===== src/rtl/pipe_ctrl_unit.sv =====
// pipe_ctrl_unit
// Pipeline control for the five-stage CPU. This block decodes the IF/ID
// instruction into a control word. It carries that word through the
// ID/EX, EX/MEM and MEM/WB control registers. From that state it drives
// the per-stage controls, the operand forwarding selects, the load-use
// stall and the branch flush. The stall, flush and forwarding outputs are
// combinational from the current register state, so they add no latency.
module pipe_ctrl_unit #(
    parameter int ALUOP_W        = 4,
    parameter int REG_AW         = 5,
    parameter int BRANCH_IN_MEM  = 1,
    parameter int LOAD_USE_STALL = 1
) (
    input  logic               clock,
    input  logic               reset,
    input  logic [31:0]        ifid_inst,
    input  logic               ext_stall,
    input  logic               branch_taken,
    output logic               pc_write,
    output logic               ifid_write,
    output logic               ifid_flush,
    output logic [ALUOP_W-1:0] ex_alu_op,
    output logic               ex_use_imm,
    output logic               ex_shift,
    output logic               ex_sign_ext,
    output logic [1:0]         fwd_a,
    output logic [1:0]         fwd_b,
    output logic               mem_write,
    output logic               mem_branch,
    output logic               wb_reg_write,
    output logic               wb_mem_to_reg,
    output logic [REG_AW-1:0]  wb_dest
);

    // ALU operation codes shared with the datapath ALU
    localparam logic [ALUOP_W-1:0] ALU_AND = ALUOP_W'(4'd0);
    localparam logic [ALUOP_W-1:0] ALU_OR  = ALUOP_W'(4'd1);
    localparam logic [ALUOP_W-1:0] ALU_ADD = ALUOP_W'(4'd2);
    localparam logic [ALUOP_W-1:0] ALU_SLL = ALUOP_W'(4'd3);
    localparam logic [ALUOP_W-1:0] ALU_SRL = ALUOP_W'(4'd4);
    localparam logic [ALUOP_W-1:0] ALU_SRA = ALUOP_W'(4'd5);
    localparam logic [ALUOP_W-1:0] ALU_SUB = ALUOP_W'(4'd6);
    localparam logic [ALUOP_W-1:0] ALU_SLT = ALUOP_W'(4'd7);
    localparam logic [ALUOP_W-1:0] ALU_NOR = ALUOP_W'(4'd12);

    // Primary opcodes
    localparam logic [5:0] OP_RTYPE = 6'h00;
    localparam logic [5:0] OP_BEQ   = 6'h04;
    localparam logic [5:0] OP_ADDI  = 6'h08;
    localparam logic [5:0] OP_ANDI  = 6'h0C;
    localparam logic [5:0] OP_ORI   = 6'h0D;
    localparam logic [5:0] OP_LW    = 6'h23;
    localparam logic [5:0] OP_SW    = 6'h2B;

    // R-type function codes
    localparam logic [5:0] FN_SLL = 6'h00;
    localparam logic [5:0] FN_SRL = 6'h02;
    localparam logic [5:0] FN_SRA = 6'h03;
    localparam logic [5:0] FN_ADD = 6'h20;
    localparam logic [5:0] FN_SUB = 6'h22;
    localparam logic [5:0] FN_AND = 6'h24;
    localparam logic [5:0] FN_OR  = 6'h25;
    localparam logic [5:0] FN_NOR = 6'h27;
    localparam logic [5:0] FN_SLT = 6'h2A;

    // Full control word held in ID/EX
    typedef struct packed {
        logic [ALUOP_W-1:0] alu_op;
        logic               use_imm;
        logic               shift;
        logic               sign_ext;
        logic               mem_write;
        logic               branch;
        logic               mem_read;
        logic               reg_write;
        logic               mem_to_reg;
        logic [REG_AW-1:0]  dest;
        logic [REG_AW-1:0]  rs;
        logic [REG_AW-1:0]  rt;
    } idex_t;

    // Subset still needed once the instruction leaves EX
    typedef struct packed {
        logic              mem_write;
        logic              branch;
        logic              reg_write;
        logic              mem_to_reg;
        logic [REG_AW-1:0] dest;
    } exmem_t;

    // Subset still needed in write-back
    typedef struct packed {
        logic              reg_write;
        logic              mem_to_reg;
        logic [REG_AW-1:0] dest;
    } memwb_t;

    // Forwarding source for one EX operand. A hit in EX/MEM is the younger
    // result, so it wins over a hit in MEM/WB. Register 0 is never forwarded.
    function automatic logic [1:0] fwd_select(
        input logic [REG_AW-1:0] src,
        input exmem_t            em,
        input memwb_t            mw
    );
        logic [1:0] sel;
        if (src == '0) begin
            sel = 2'b00;
        end else if (em.reg_write && (em.dest == src)) begin
            sel = 2'b10;
        end else if (mw.reg_write && (mw.dest == src)) begin
            sel = 2'b01;
        end else begin
            sel = 2'b00;
        end
        return sel;
    endfunction

    logic [5:0]        opcode_s;
    logic [5:0]        funct_s;
    logic [REG_AW-1:0] rs_s;
    logic [REG_AW-1:0] rt_s;
    logic [REG_AW-1:0] rd_s;
    logic              unused_s;

    idex_t             dec_s;
    idex_t             dec_word_s;
    logic              dec_ok_s;
    logic              dec_writes_s;
    logic              reads_rt_s;
    logic              load_use_s;
    logic              resolve_branch_s;
    logic              taken_s;
    logic              hold_s;
    logic              idex_bubble_s;
    logic              exmem_bubble_s;

    idex_t             idex_r;
    idex_t             idex_n_s;
    exmem_t            exmem_r;
    exmem_t            exmem_n_s;
    memwb_t            memwb_r;
    memwb_t            memwb_n_s;

    assign opcode_s = ifid_inst[31:26];
    assign funct_s  = ifid_inst[5:0];
    assign rs_s     = REG_AW'(ifid_inst[25:21]);
    assign rt_s     = REG_AW'(ifid_inst[20:16]);
    assign rd_s     = REG_AW'(ifid_inst[15:11]);
    // The shift amount and immediate go straight to the datapath
    assign unused_s = ^ifid_inst[10:6];

    // Decode the IF/ID instruction into a raw control word and a validity flag
    always_comb begin
        dec_s        = '0;
        dec_ok_s     = 1'b1;
        dec_writes_s = 1'b0;
        case (opcode_s)
            OP_RTYPE: begin
                dec_writes_s = 1'b1;
                dec_s.dest   = rd_s;
                case (funct_s)
                    FN_ADD:  dec_s.alu_op = ALU_ADD;
                    FN_SUB:  dec_s.alu_op = ALU_SUB;
                    FN_AND:  dec_s.alu_op = ALU_AND;
                    FN_OR:   dec_s.alu_op = ALU_OR;
                    FN_NOR:  dec_s.alu_op = ALU_NOR;
                    FN_SLT:  dec_s.alu_op = ALU_SLT;
                    FN_SLL: begin
                        dec_s.alu_op = ALU_SLL;
                        dec_s.shift  = 1'b1;
                    end
                    FN_SRL: begin
                        dec_s.alu_op = ALU_SRL;
                        dec_s.shift  = 1'b1;
                    end
                    FN_SRA: begin
                        dec_s.alu_op = ALU_SRA;
                        dec_s.shift  = 1'b1;
                    end
                    default: dec_ok_s = 1'b0;
                endcase
            end
            OP_ADDI: begin
                dec_s.alu_op   = ALU_ADD;
                dec_s.use_imm  = 1'b1;
                dec_s.sign_ext = 1'b1;
                dec_s.dest     = rt_s;
                dec_writes_s   = 1'b1;
            end
            OP_ANDI: begin
                dec_s.alu_op  = ALU_AND;
                dec_s.use_imm = 1'b1;
                dec_s.dest    = rt_s;
                dec_writes_s  = 1'b1;
            end
            OP_ORI: begin
                dec_s.alu_op  = ALU_OR;
                dec_s.use_imm = 1'b1;
                dec_s.dest    = rt_s;
                dec_writes_s  = 1'b1;
            end
            OP_LW: begin
                dec_s.alu_op     = ALU_ADD;
                dec_s.use_imm    = 1'b1;
                dec_s.sign_ext   = 1'b1;
                dec_s.mem_read   = 1'b1;
                dec_s.mem_to_reg = 1'b1;
                dec_s.dest       = rt_s;
                dec_writes_s     = 1'b1;
            end
            OP_SW: begin
                dec_s.alu_op    = ALU_ADD;
                dec_s.use_imm   = 1'b1;
                dec_s.sign_ext  = 1'b1;
                dec_s.mem_write = 1'b1;
            end
            OP_BEQ: begin
                dec_s.alu_op   = ALU_SUB;
                dec_s.sign_ext = 1'b1;
                dec_s.branch   = 1'b1;
            end
            default: dec_ok_s = 1'b0;
        endcase
        dec_s.rs        = rs_s;
        dec_s.rt        = rt_s;
        // Writes to $0 are discarded, so do not let them forward or hazard
        dec_s.reg_write = dec_writes_s && (dec_s.dest != '0);
    end

    // An unrecognised instruction becomes a bubble
    always_comb begin
        if (dec_ok_s) begin
            dec_word_s = dec_s;
        end else begin
            dec_word_s = '0;
        end
    end

    // Flag the instructions that read rt as a register source
    always_comb begin
        case (opcode_s)
            OP_RTYPE, OP_SW, OP_BEQ: reads_rt_s = 1'b1;
            default:                 reads_rt_s = 1'b0;
        endcase
    end

    // Detect a load in EX whose result the IF/ID instruction needs next cycle
    always_comb begin
        load_use_s = 1'b0;
        if ((LOAD_USE_STALL != 0) && idex_r.mem_read && (idex_r.dest != '0)) begin
            if (idex_r.dest == rs_s) begin
                load_use_s = 1'b1;
            end else if (reads_rt_s && (idex_r.dest == rt_s)) begin
                load_use_s = 1'b1;
            end else begin
                load_use_s = 1'b0;
            end
        end else begin
            load_use_s = 1'b0;
        end
    end

    // Select the branch bit of the stage that resolves the branch
    always_comb begin
        if (BRANCH_IN_MEM != 0) begin
            resolve_branch_s = exmem_r.branch;
        end else begin
            resolve_branch_s = idex_r.branch;
        end
    end

    // A memory wait masks the branch result for the whole cycle
    assign taken_s = branch_taken && resolve_branch_s && !ext_stall;

    // Pipeline steering: freeze, then flush, then load-use stall, then advance
    always_comb begin
        pc_write       = 1'b1;
        ifid_write     = 1'b1;
        ifid_flush     = 1'b0;
        hold_s         = 1'b0;
        idex_bubble_s  = 1'b0;
        exmem_bubble_s = 1'b0;
        if (ext_stall) begin
            pc_write   = 1'b0;
            ifid_write = 1'b0;
            hold_s     = 1'b1;
        end else if (taken_s) begin
            ifid_flush     = 1'b1;
            idex_bubble_s  = 1'b1;
            exmem_bubble_s = (BRANCH_IN_MEM != 0);
        end else if (load_use_s) begin
            pc_write      = 1'b0;
            ifid_write    = 1'b0;
            idex_bubble_s = 1'b1;
        end else begin
            hold_s = 1'b0;
        end
    end

    // Next contents of the three control registers
    always_comb begin
        idex_n_s  = idex_r;
        exmem_n_s = exmem_r;
        memwb_n_s = memwb_r;
        if (!hold_s) begin
            memwb_n_s.reg_write  = exmem_r.reg_write;
            memwb_n_s.mem_to_reg = exmem_r.mem_to_reg;
            memwb_n_s.dest       = exmem_r.dest;
            if (exmem_bubble_s) begin
                exmem_n_s = '0;
            end else begin
                exmem_n_s.mem_write  = idex_r.mem_write;
                exmem_n_s.branch     = idex_r.branch;
                exmem_n_s.reg_write  = idex_r.reg_write;
                exmem_n_s.mem_to_reg = idex_r.mem_to_reg;
                exmem_n_s.dest       = idex_r.dest;
            end
            if (idex_bubble_s) begin
                idex_n_s = '0;
            end else begin
                idex_n_s = dec_word_s;
            end
        end else begin
            memwb_n_s = memwb_r;
        end
    end

    // ID/EX control register
    always_ff @(posedge clock or negedge reset) begin
        if (!reset) begin
            idex_r <= '0;
        end else begin
            idex_r <= idex_n_s;
        end
    end

    // EX/MEM control register
    always_ff @(posedge clock or negedge reset) begin
        if (!reset) begin
            exmem_r <= '0;
        end else begin
            exmem_r <= exmem_n_s;
        end
    end

    // MEM/WB control register
    always_ff @(posedge clock or negedge reset) begin
        if (!reset) begin
            memwb_r <= '0;
        end else begin
            memwb_r <= memwb_n_s;
        end
    end

    // Operand forwarding selects for the instruction in EX
    always_comb begin
        fwd_a = fwd_select(idex_r.rs, exmem_r, memwb_r);
        fwd_b = fwd_select(idex_r.rt, exmem_r, memwb_r);
    end

    assign ex_alu_op     = idex_r.alu_op;
    assign ex_use_imm    = idex_r.use_imm;
    assign ex_shift      = idex_r.shift;
    assign ex_sign_ext   = idex_r.sign_ext;
    assign mem_write     = exmem_r.mem_write;
    assign mem_branch    = exmem_r.branch;
    assign wb_reg_write  = memwb_r.reg_write;
    assign wb_mem_to_reg = memwb_r.mem_to_reg;
    assign wb_dest       = memwb_r.dest;

endmodule


===== config.mk =====
export PLATFORM = ihp-sg13g2
export DESIGN_NAME = pipe_ctrl_unit
export DESIGN_NICKNAME = d
export VERILOG_FILES = /design/src/rtl/pipe_ctrl_unit.sv
export SDC_FILE = /design/constraint.sdc
export NUM_CORES = 1
export LEC_CHECK = 0
export ABC_AREA = 1
export BUFFER_PORTS_ARGS = -buffer_cell sg13g2_buf_2
export CAP_MARGIN = 30
export CORE_UTILIZATION = 51
export CTS_CLUSTER_DIAMETER = 100
export DETAILED_ROUTE_END_ITERATION = 6
export PLACE_DENSITY_LB_ADDON = 0.2
export SLEW_MARGIN = 20
export SYNTH_ARGS = -nofsm -noshare
export SYNTH_HDL_FRONTEND = slang
export SYNTH_SLANG_ARGS = --single-unit
export TNS_END_PERCENT = 20

===== constraint.sdc =====
create_clock -name clock -period 1.8 [get_ports clock]
set_input_delay 0.18 -clock clock [delete_from_list [all_inputs] [get_ports clock]]
set_output_delay 0.18 -clock clock [all_outputs]
set_load 0.05 [all_outputs]

==> results of run 1 <==
-- final timing paths --
check / to / cells past startpoint / slack, ps
worst max-delay path: ifid_write / 9 / 360
worst min-delay path: idex_r[6] / 4 / 180
worst max register to register: idex_r[8] / 11 / 510
worst min register to register: wb_mem_to_reg / 2 / 290
max in group asynchronous: idex_r[11] / 3 / 1070
min in group asynchronous: ex_alu_op[3] / 1 / 190
-- final cells by class --
class                   instances  area (µm²)
clock buffers                   9         131
clock inverters                 6        32.7
fillers                       500        3280
inverters                      55         301
multi-input cells             246        2180
flip-flops and latches         42        2060
repair buffers                 74         633
-- placed cells by master (no fill, tap or decap), types with 7 or more instances in the layout --
cell,n
a21oi_1,8
a22oi_1,8
buf_1,21
buf_2,53
buf_4,9
dfrbpq_1,42
inv_1,60
nand2_1,64
nand3_1,25
nor2_1,33
nor2b_1,12
nor3_1,11
o21ai_1,47
xnor2_1,7
-- cells by family (layout without fill, tap and decap cells) --
group                  count (synthesis)  after routing
AND/OR/NAND/NOR                      167            167
buffers and inverters                 70            144
AO/OA/AOI/OAI                         67             67
flip-flops                            42             42
XOR/XNOR                              12             12
-- power groups by stage --
stage	clock network, W	registers (W)	logic [W]
2_1_floorplan	0	0.00131	0.0000916
3_3_place_gp	0	0.00131	0.000164
3_5_place_dp	0	0.00131	0.000167
4_1_cts	0.000428	0.00129	0.000167
5_1_grt	0.000462	0.00129	0.000187
6_report	0.000417	0.00129	0.000168
-- cell usage after synthesis (all sizes together) (5+ instances only) --
library cell,n
o21ai,47
xor2,5
inv,55
buf,15
nand3,25
a21oi,8
dfrbpq,42
a22oi,8
nor2b,13
nor2,36
nor4,5
nor3,11
nand2,68
xnor2,7
-- critical path, stage by stage (launching register included) --
cell and delay, ps:
dfrbpq_1 260, xnor2_1 120, nand3_1 100, nor2b_1 80, nand2_1 70, nand2_2 40
nand2_1 50, nand2_1 60, nand2_1 80, buf_2 150
-- metal layers --
| metal | routed length [µm] | up-vias | share of wire |
|---|---|---|---|
| Metal1 | - | 1330 | - |
| Metal2 | 4850 | 1097 | 0.51 |
| Metal3 | 4190 | 69 | 0.44 |
| Metal4 | 403 | 0 | 0.043 |
| Metal5 | 0 | - | 0 |
-- per-stage QoR --
| stage | hold WS (ps) | total power, W | std cells | setup WS (ps) | cell area [µm²] |
|---|---|---|---|---|---|
| final | 180 | 0.00188 | 432 | 363 | 5340 |
| after global routing | 168 | 0.00194 | 432 | 144 | 5340 |
| after CTS | 171 | 0.00189 | 432 | 321 | 5340 |
| after detailed placement | 282 | 0.00148 | 417 | 368 | 5180 |
| after global placement | 278 | 0.00147 | 417 | 433 | 5180 |
| after floorplan | 266 | 0.00141 | 358 | 54.3 | 4670 |
==> metrics.yaml, run 1 <==
synth:
  yosysTopAreaCell: "dfrbpq_1"
  synth_seq_area_share: 0.441
  synth_compound_area_frac: 0.137
  synth_comb_area_leader: "simple AND/OR/NAND/NOR gates"
  synth_cell_types: 26
  synth_fp_nets: 394
  yosys.area_share.simple: 0.294
  synth.top_cell.area_share: 0.441
  synthesis.area_um2: 4670
  synth-seq-cells: 42
  avgSynthCellArea_um2: 13.0
  synth_mux_area_frac: 0
  yosysWarnings: 1
  synth_flop_cell: "dfrbpq_1"
  yosys-top-cells-area: "dfrbpq_1, nand2_1, o21ai_1"
  syn-instance-count: 358
  synthXorXnorAreaFrac: 0.0373
floorplan:
  start_util: 0.542
  io_pins: 59
  coreArea_um2: 8620
  tapCellCount: 0
  std_cell_rows: 24
  die_h_um: 131
  die_x_um: 131
  die_area_um2: 17100
cts:
  root_buffer: "buf_4"
  h-tree-depth: 3
  cts_made_buffers: 9
  postCtsSetupRepairBufs: 0
  cts-resized-gates: 0
  clk_path_buf_depth: 2
  cts_sinks: 42
  clock_latency_ps: 230
  clkTransAtPathRegs_ps: 50
  cts_hold_buf: 0
  cts_tree: "done"
power:
  power_frac_clock: 0.222
  p_leak_nw: 225
  combinationalPowerShare: 0.089
  ir_worst_vdd_uv: 3450
  power.internal_w: 0.00154
  p_per_area_nw_per_um2: 351
  switchingPower_w: 0.000339
  p_seq_frac: 0.689
  netSwitchingFraction: 0.181
global_routing:
  antenna_found_initial: 0
  grt_pass1_wl_um: 15300
  metal3_usage: 0.126
  gr-usage-metal4: 0.00245
  use_metal2: 0.196
  top_usage_layer: "Metal2"
  grtUsageTotal: 0.0789
  grt_max_degree: 9
  grt_pass1_vias: 2583
  overflow: 0
min_path:
  hold_path.class: "in2reg"
  hp-start: "ifid_inst[22]"
finish:
  layout-drive-gt1-share: 0.164
  largest_register_ffs: 19
  largest-register: "idex_r"
  final_nets: 464
  n_antenna_cell: 0
  fin_util: 0.619
  area_growth_pct: 14.3
critical_path:
  cp-start-kind: "register"
  criticalPathCategory: "reg2out"
  crit_fanout: 5
  cp-startpoint: "idex_r[13]"
  end_kind: "output pin"
  worstReg2RegStart: "idex_r[13]"
  cp_data_required_time_ps: 1620
  arrival_ps: 1260
timing:
  relSlewSlack: 0.886
  finalSetupViolCount: 0
  skew_ps: 6.63
  rsz0062_at_grt: "no"
  finalCriticalPeriod_ps: 1440
  worst_pin_slew_ps: 287
  hold_viol_final: 0
  period_share: 0.798
  slew_viol_final: 0
  tns_ps: 0
  drv_fanout: 0
  timing.fmax_mhz: 696
routing:
  dr.pass1.iters: 4
  routed_wl_um: 9440
  via_count: 2496
  drt_iter0_markers: 206
  ant_nets: 0
  drc_errors: 0
  vias_per_cell: 5.78
  wl_per_cell_um: 21.8
status:
  status: "finished, final reports clean"
placed_design:
  numPortBuffers: 53
  dp_hpwl_um: 7570
  gp_congestion: 0.541
run:
  cap_violations: 0
(Power assumes the default switching activity.)
==> run 2, diff against run 1 <==
==> constraint.sdc (replaced) <==
create_clock -name clock -period 1.5 [get_ports clock]
set_input_delay 0.15 -clock clock [delete_from_list [all_inputs] [get_ports clock]]
set_output_delay 0.15 -clock clock [all_outputs]
set_load 0.05 [all_outputs]
==> run 2 against run 1 <==
- power rose by 20%
- via count fell by 1.8%
- non-clock buffer count rose by 4
- clock power rose by 19%
- flip-flop and latch count did not move
- die area did not move
- utilization rose by 0.76 points
- global-route usage fell by 0.41 points
- sequential share of layout area fell by 0.37 points
- critical path depth did not move
- setup slack got worse by 240 ps
- critical endpoint unchanged
==> metrics.yaml, run 2 (same netlist as run 1, synthesis figures left out) <==
global_routing:
  antenna_found_initial: 0
  grt_max_degree: 9
  grt_pass1_vias: 2495
  overflow: 0
  grtUsageTotal: 0.0748
  grt_pass1_wl_um: 14500
power:
  p_total_w: 0.00225
  p_leak_nw: 220
  p_per_area_nw_per_um2: 417
  ir_worst_vdd_uv: 2910
timing:
  drv_fanout: 0
  finalCriticalPeriod_ps: 1380
  timing.fmax_mhz: 724
  worst_pin_slew_ps: 266
  skew_ps: 5.22
  period_share: 0.921
  relSlewSlack: 0.894
  whs_ps: 167
  finalSetupViolCount: 0
  hold_viol_final: 0
  slew_viol_final: 0
  setup_slack_ps: 119
cts:
  clkTransAtPathRegs_ps: 50
  cts_hold_buf: 0
  postCtsSetupRepairBufs: 0
  cts-resized-gates: 0
  h-tree-depth: 3
  cts_sinks: 42
  cts_tree: "done"
  clk_path_buf_depth: 2
  clock_latency_ps: 230
  cts_made_buffers: 9
  root_buffer: "buf_4"
placed_design:
  numPortBuffers: 53
  place_area_um2: 5210
  gp_congestion: 0.564
  post-place-ws_ps: 170
  dp_hpwl_um: 7310
finish:
  layout-drive-gt1-share: 0.181
  largest-register: "idex_r"
  design_area_um2: 5410
  n_antenna_cell: 0
  most-common-layout-cells: "nand2_1, inv_1, buf_2"
  largest_register_ffs: 19
  final_nets: 468
  nFillCells: 490
  final_common_cell: "nand2_1"
  area_growth_pct: 15.7
critical_path:
  slowest_delay_ps: 230
  criticalPathCategory: "reg2out"
  cp-start-kind: "register"
  crit_chain: "inv_1 -> nor2_1 -> nor3_1 -> nand3_1 -> nand2_2 -> nand2_1 -> nand2_1 -> nand2_1 -> buf_4"
  end_kind: "output pin"
  crit_buf_inv: 2
  arrival_ps: 1230
  cp_common_cell: "nand2_1"
  cp_data_required_time_ps: 1350
  cpLargestDelayFamily: "simple AND/OR/NAND/NOR gates"
  crit_fanout: 5
  slowest_stage: "dfrbpq_1"
floorplan:
  die_x_um: 131
  coreArea_um2: 8620
  start_util: 0.542
  die_h_um: 131
  die_area_um2: 17100
  io_pins: 59
  std_cell_rows: 24
  tapCellCount: 0
status:
  status: "finished, final reports clean"
routing:
  via_count: 2452
  drc_errors: 0
  ant_nets: 0
  wl_per_cell_um: 20.8
  drt_iter0_markers: 185
  vias_per_cell: 5.62
  dr.pass1.iters: 4
  routed_wl_um: 9090
run:
  cap_violations: 0
min_path:
  hold_path.class: "in2async"
-- run 2: cell types whose count changed in the layout (fill, tap and decap cells not counted), sizes merged --
cell | previous run | this run
buf | 83 | 87
-- run 2: per-layer routing --
layer	wire length (µm)	track usage	share of wire
Metal2	4580	0.189	0.50
Metal3	4150	0.119	0.46
Metal4	357	0	0.039
Metal5	0	0	0
-- run 2: stage by stage --
step | setup TNS, ps | util | cells
after CTS | 0 | 0.624 | 436
after global placement | 0 | 0.605 | 421
after global routing | -7.48 | 0.627 | 436
final | 0 | 0.627 | 436
after detailed placement | 0 | 0.605 | 421
after floorplan | 0 | - | 358
-- run 2: final timing paths --
check	startpoint	to	slack, ps	cells past startpoint
min in group clock	ifid_inst[22]	idex_r[6]	170	4
max in group asynchronous	reset	wb_dest[0]	910	3
worst max register to register	idex_r[12]	idex_r[10]	250	11
worst min register to register	wb_mem_to_reg	wb_mem_to_reg	300	2
worst max-delay path	idex_r[12]	ifid_write	120	9
worst min-delay path	reset	ex_alu_op[3]	170	1
-- run 2: area by class of cell --
class | instances | area [µm²] | area share
multi-input cells | 246 | 2200 | 0.407
clock buffers | 9 | 131 | 0.0242
clock inverters | 6 | 32.7 | 0.00604
flip-flops and latches | 42 | 2060 | 0.382
inverters | 55 | 301 | 0.0557
repair buffers | 78 | 679 | 0.126
-- run 2: power breakdown --
group	internal [W]	total, W	switching [W]
clock network	0.000233	0.000497	0.000264
logic	0.0000768	0.000205	0.000128
registers	0.00154	0.00155	0.0000112
total	0.00185	0.00225	0.000404
==> run 3, diff against run 2 <==
--- a/config.mk
+++ b/config.mk
@@ -9,8 +9,10 @@
 export BUFFER_PORTS_ARGS = -buffer_cell sg13g2_buf_2
 export CAP_MARGIN = 30
 export CORE_UTILIZATION = 51
+export CTS_BUF_LIST = sg13g2_buf_2
 export CTS_CLUSTER_DIAMETER = 100
 export DETAILED_ROUTE_END_ITERATION = 6
+export GPL_TIMING_DRIVEN = 0
 export PLACE_DENSITY_LB_ADDON = 0.2
 export SLEW_MARGIN = 20
 export SYNTH_ARGS = -nofsm -noshare
==> run 3 against run 2 <==
- sequential power hardly changed
- via count is 6.8% higher
- wire length is 12% higher
- fmax is 0.21% lower
- final cell count is 2.1% higher
- utilization is 0.61 points higher
- clock power is 22% lower
- combinational power is 7% higher
- power is 4.6% lower
- setup slack worse by 2.9 ps
- first-iteration DRC count is 17% lower
- largest cell class unchanged
- highest routed layer is now Metal5
==> metrics.yaml, run 3 (same netlist as run 1, synthesis figures left out) <==
power:
  ir_worst_vdd_uv: 4280
  p_total_w: 0.00215
  p_leak_nw: 215
  p_per_area_nw_per_um2: 394
placed_design:
  gp_congestion: 0.564
  numPortBuffers: 53
  dp_hpwl_um: 8090
critical_path:
  crit_chain: "inv_1 -> a22oi_1 -> nand3_1 -> nor4_2 -> nor2b_1 -> buf_2"
  crit_buf_inv: 2
  slowest_stage: "dfrbpq_1"
  cpLargestDelayFamily: "simple AND/OR/NAND/NOR gates"
  slowest_delay_ps: 240
  arrival_ps: 1230
  criticalPathCategory: "reg2out"
  end_kind: "output pin"
  crit_fanout: 4
  cp_data_required_time_ps: 1350
  cp-start-kind: "register"
timing:
  timing.fmax_mhz: 723
  drv_fanout: 0
  hold_viol_final: 0
  tns_ps: 0
  period_share: 0.923
  relSlewSlack: 0.902
  slew_viol_final: 0
  finalSetupViolCount: 0
  finalCriticalPeriod_ps: 1380
  worst_pin_slew_ps: 246
  skew_ps: 14.1
floorplan:
  die_h_um: 131
  die_x_um: 131
  die_area_um2: 17100
  tapCellCount: 0
  start_util: 0.542
  std_cell_rows: 24
  coreArea_um2: 8620
  io_pins: 59
finish:
  most-common-layout-cells: "nand2_1, buf_2, inv_1"
  nFillCells: 500
  layout-drive-gt1-share: 0.189
  seq_area_um2: 2070
  largest-register: "idex_r"
  n_antenna_cell: 0
  fin_util: 0.633
  final_nets: 477
  largest_register_ffs: 19
  area_growth_pct: 16.9
  multi_input_area_um2: 2220
cts:
  cts_tree: "done"
  clk_path_buf_depth: 2
  cts_hold_buf: 0
  root_buffer: "buf_2"
  clock_latency_ps: 260
  clkTransAtPathRegs_ps: 70
  cts_made_buffers: 9
  cts_sinks: 42
  h-tree-depth: 3
global_routing:
  grt_pass1_vias: 2738
  grtUsageTotal: 0.0842
  grt_pass1_wl_um: 16400
  grt_max_degree: 9
  overflow: 0
  antenna_found_initial: 0
routing:
  drc_errors: 0
  vias_per_cell: 5.88
  drt_iter0_markers: 153
  ant_nets: 0
  wl_per_cell_um: 22.9
  via_count: 2618
  dr.pass1.iters: 4
  routed_wl_um: 10200
run:
  cap_violations: 0
status:
  status: "finished, final reports clean"
min_path:
  hold_path.class: "in2reg"
==> run 3: cell types whose count changed in the layout (fill, tap and decap cells not counted), sizes merged <==
cell	previous run	this run
buf	87	96
==> run 3: worst paths after layout <==
path | startpoint | endpoint | slack (ps) | cells past startpoint
min in group asynchronous | reset | idex_r[19] | 220 | 2
max in group asynchronous | reset | wb_dest[1] | 740 | 4
worst max register to register | idex_r[11] | idex_r[8] | 150 | 12
worst max-delay path | idex_r[4] | fwd_b[1] | 120 | 6
worst min-delay path | branch_taken | exmem_r[1] | 130 | 4
worst min register to register | wb_mem_to_reg | wb_mem_to_reg | 290 | 2
==> run 3: final cells by class <==
cell class              instances  area share
clock buffers                   9      0.0150
plain buffers                  15      0.0233
flip-flops and latches         42       0.379
inverters                      55      0.0552
multi-input cells             246       0.408
repair buffers                 72       0.114
clock inverters                 6     0.00598
==> run 3: power by group <==
group	internal, W	switching [W]
clock network	0.000131	0.000258
registers	0.00153	0.0000113
logic	0.0000820	0.000138
==> run 3: stage by stage <==
step	setup slack, ps	cells	area (µm²)	hold slack [ps]
after floorplan	17.5	358	4670	247
final	116	445	5460	126
after CTS	25.4	443	5400	115
after detailed placement	-95.6	428	5280	281
after global placement	103	411	5150	279
after global routing	-26.8	445	5460	101
==> run 3: tightest hold or removal path: cells and delay by family <==
family	cells	cell delay, ps
compound gates	1	40
buf+inv	1	60
simple gates	2	90
==> run 3: what timing repair did <==
action	in CTS	in global routing
gates cloned	0	0
setup endpoints to repair	1	12
gates resized for setup	4	7
setup buffers	0	2
pin swaps	1	2
endpoints found under the hold margin	0	0
==> run 3: layer usage <==
layer	track usage	vias to the layer above	wire length [µm]
Metal1	-	1353	-
Metal2	0.209	1177	5000
Metal3	0.136	85	4630
Metal4	0.000546	3	518
Metal5	0	-	31
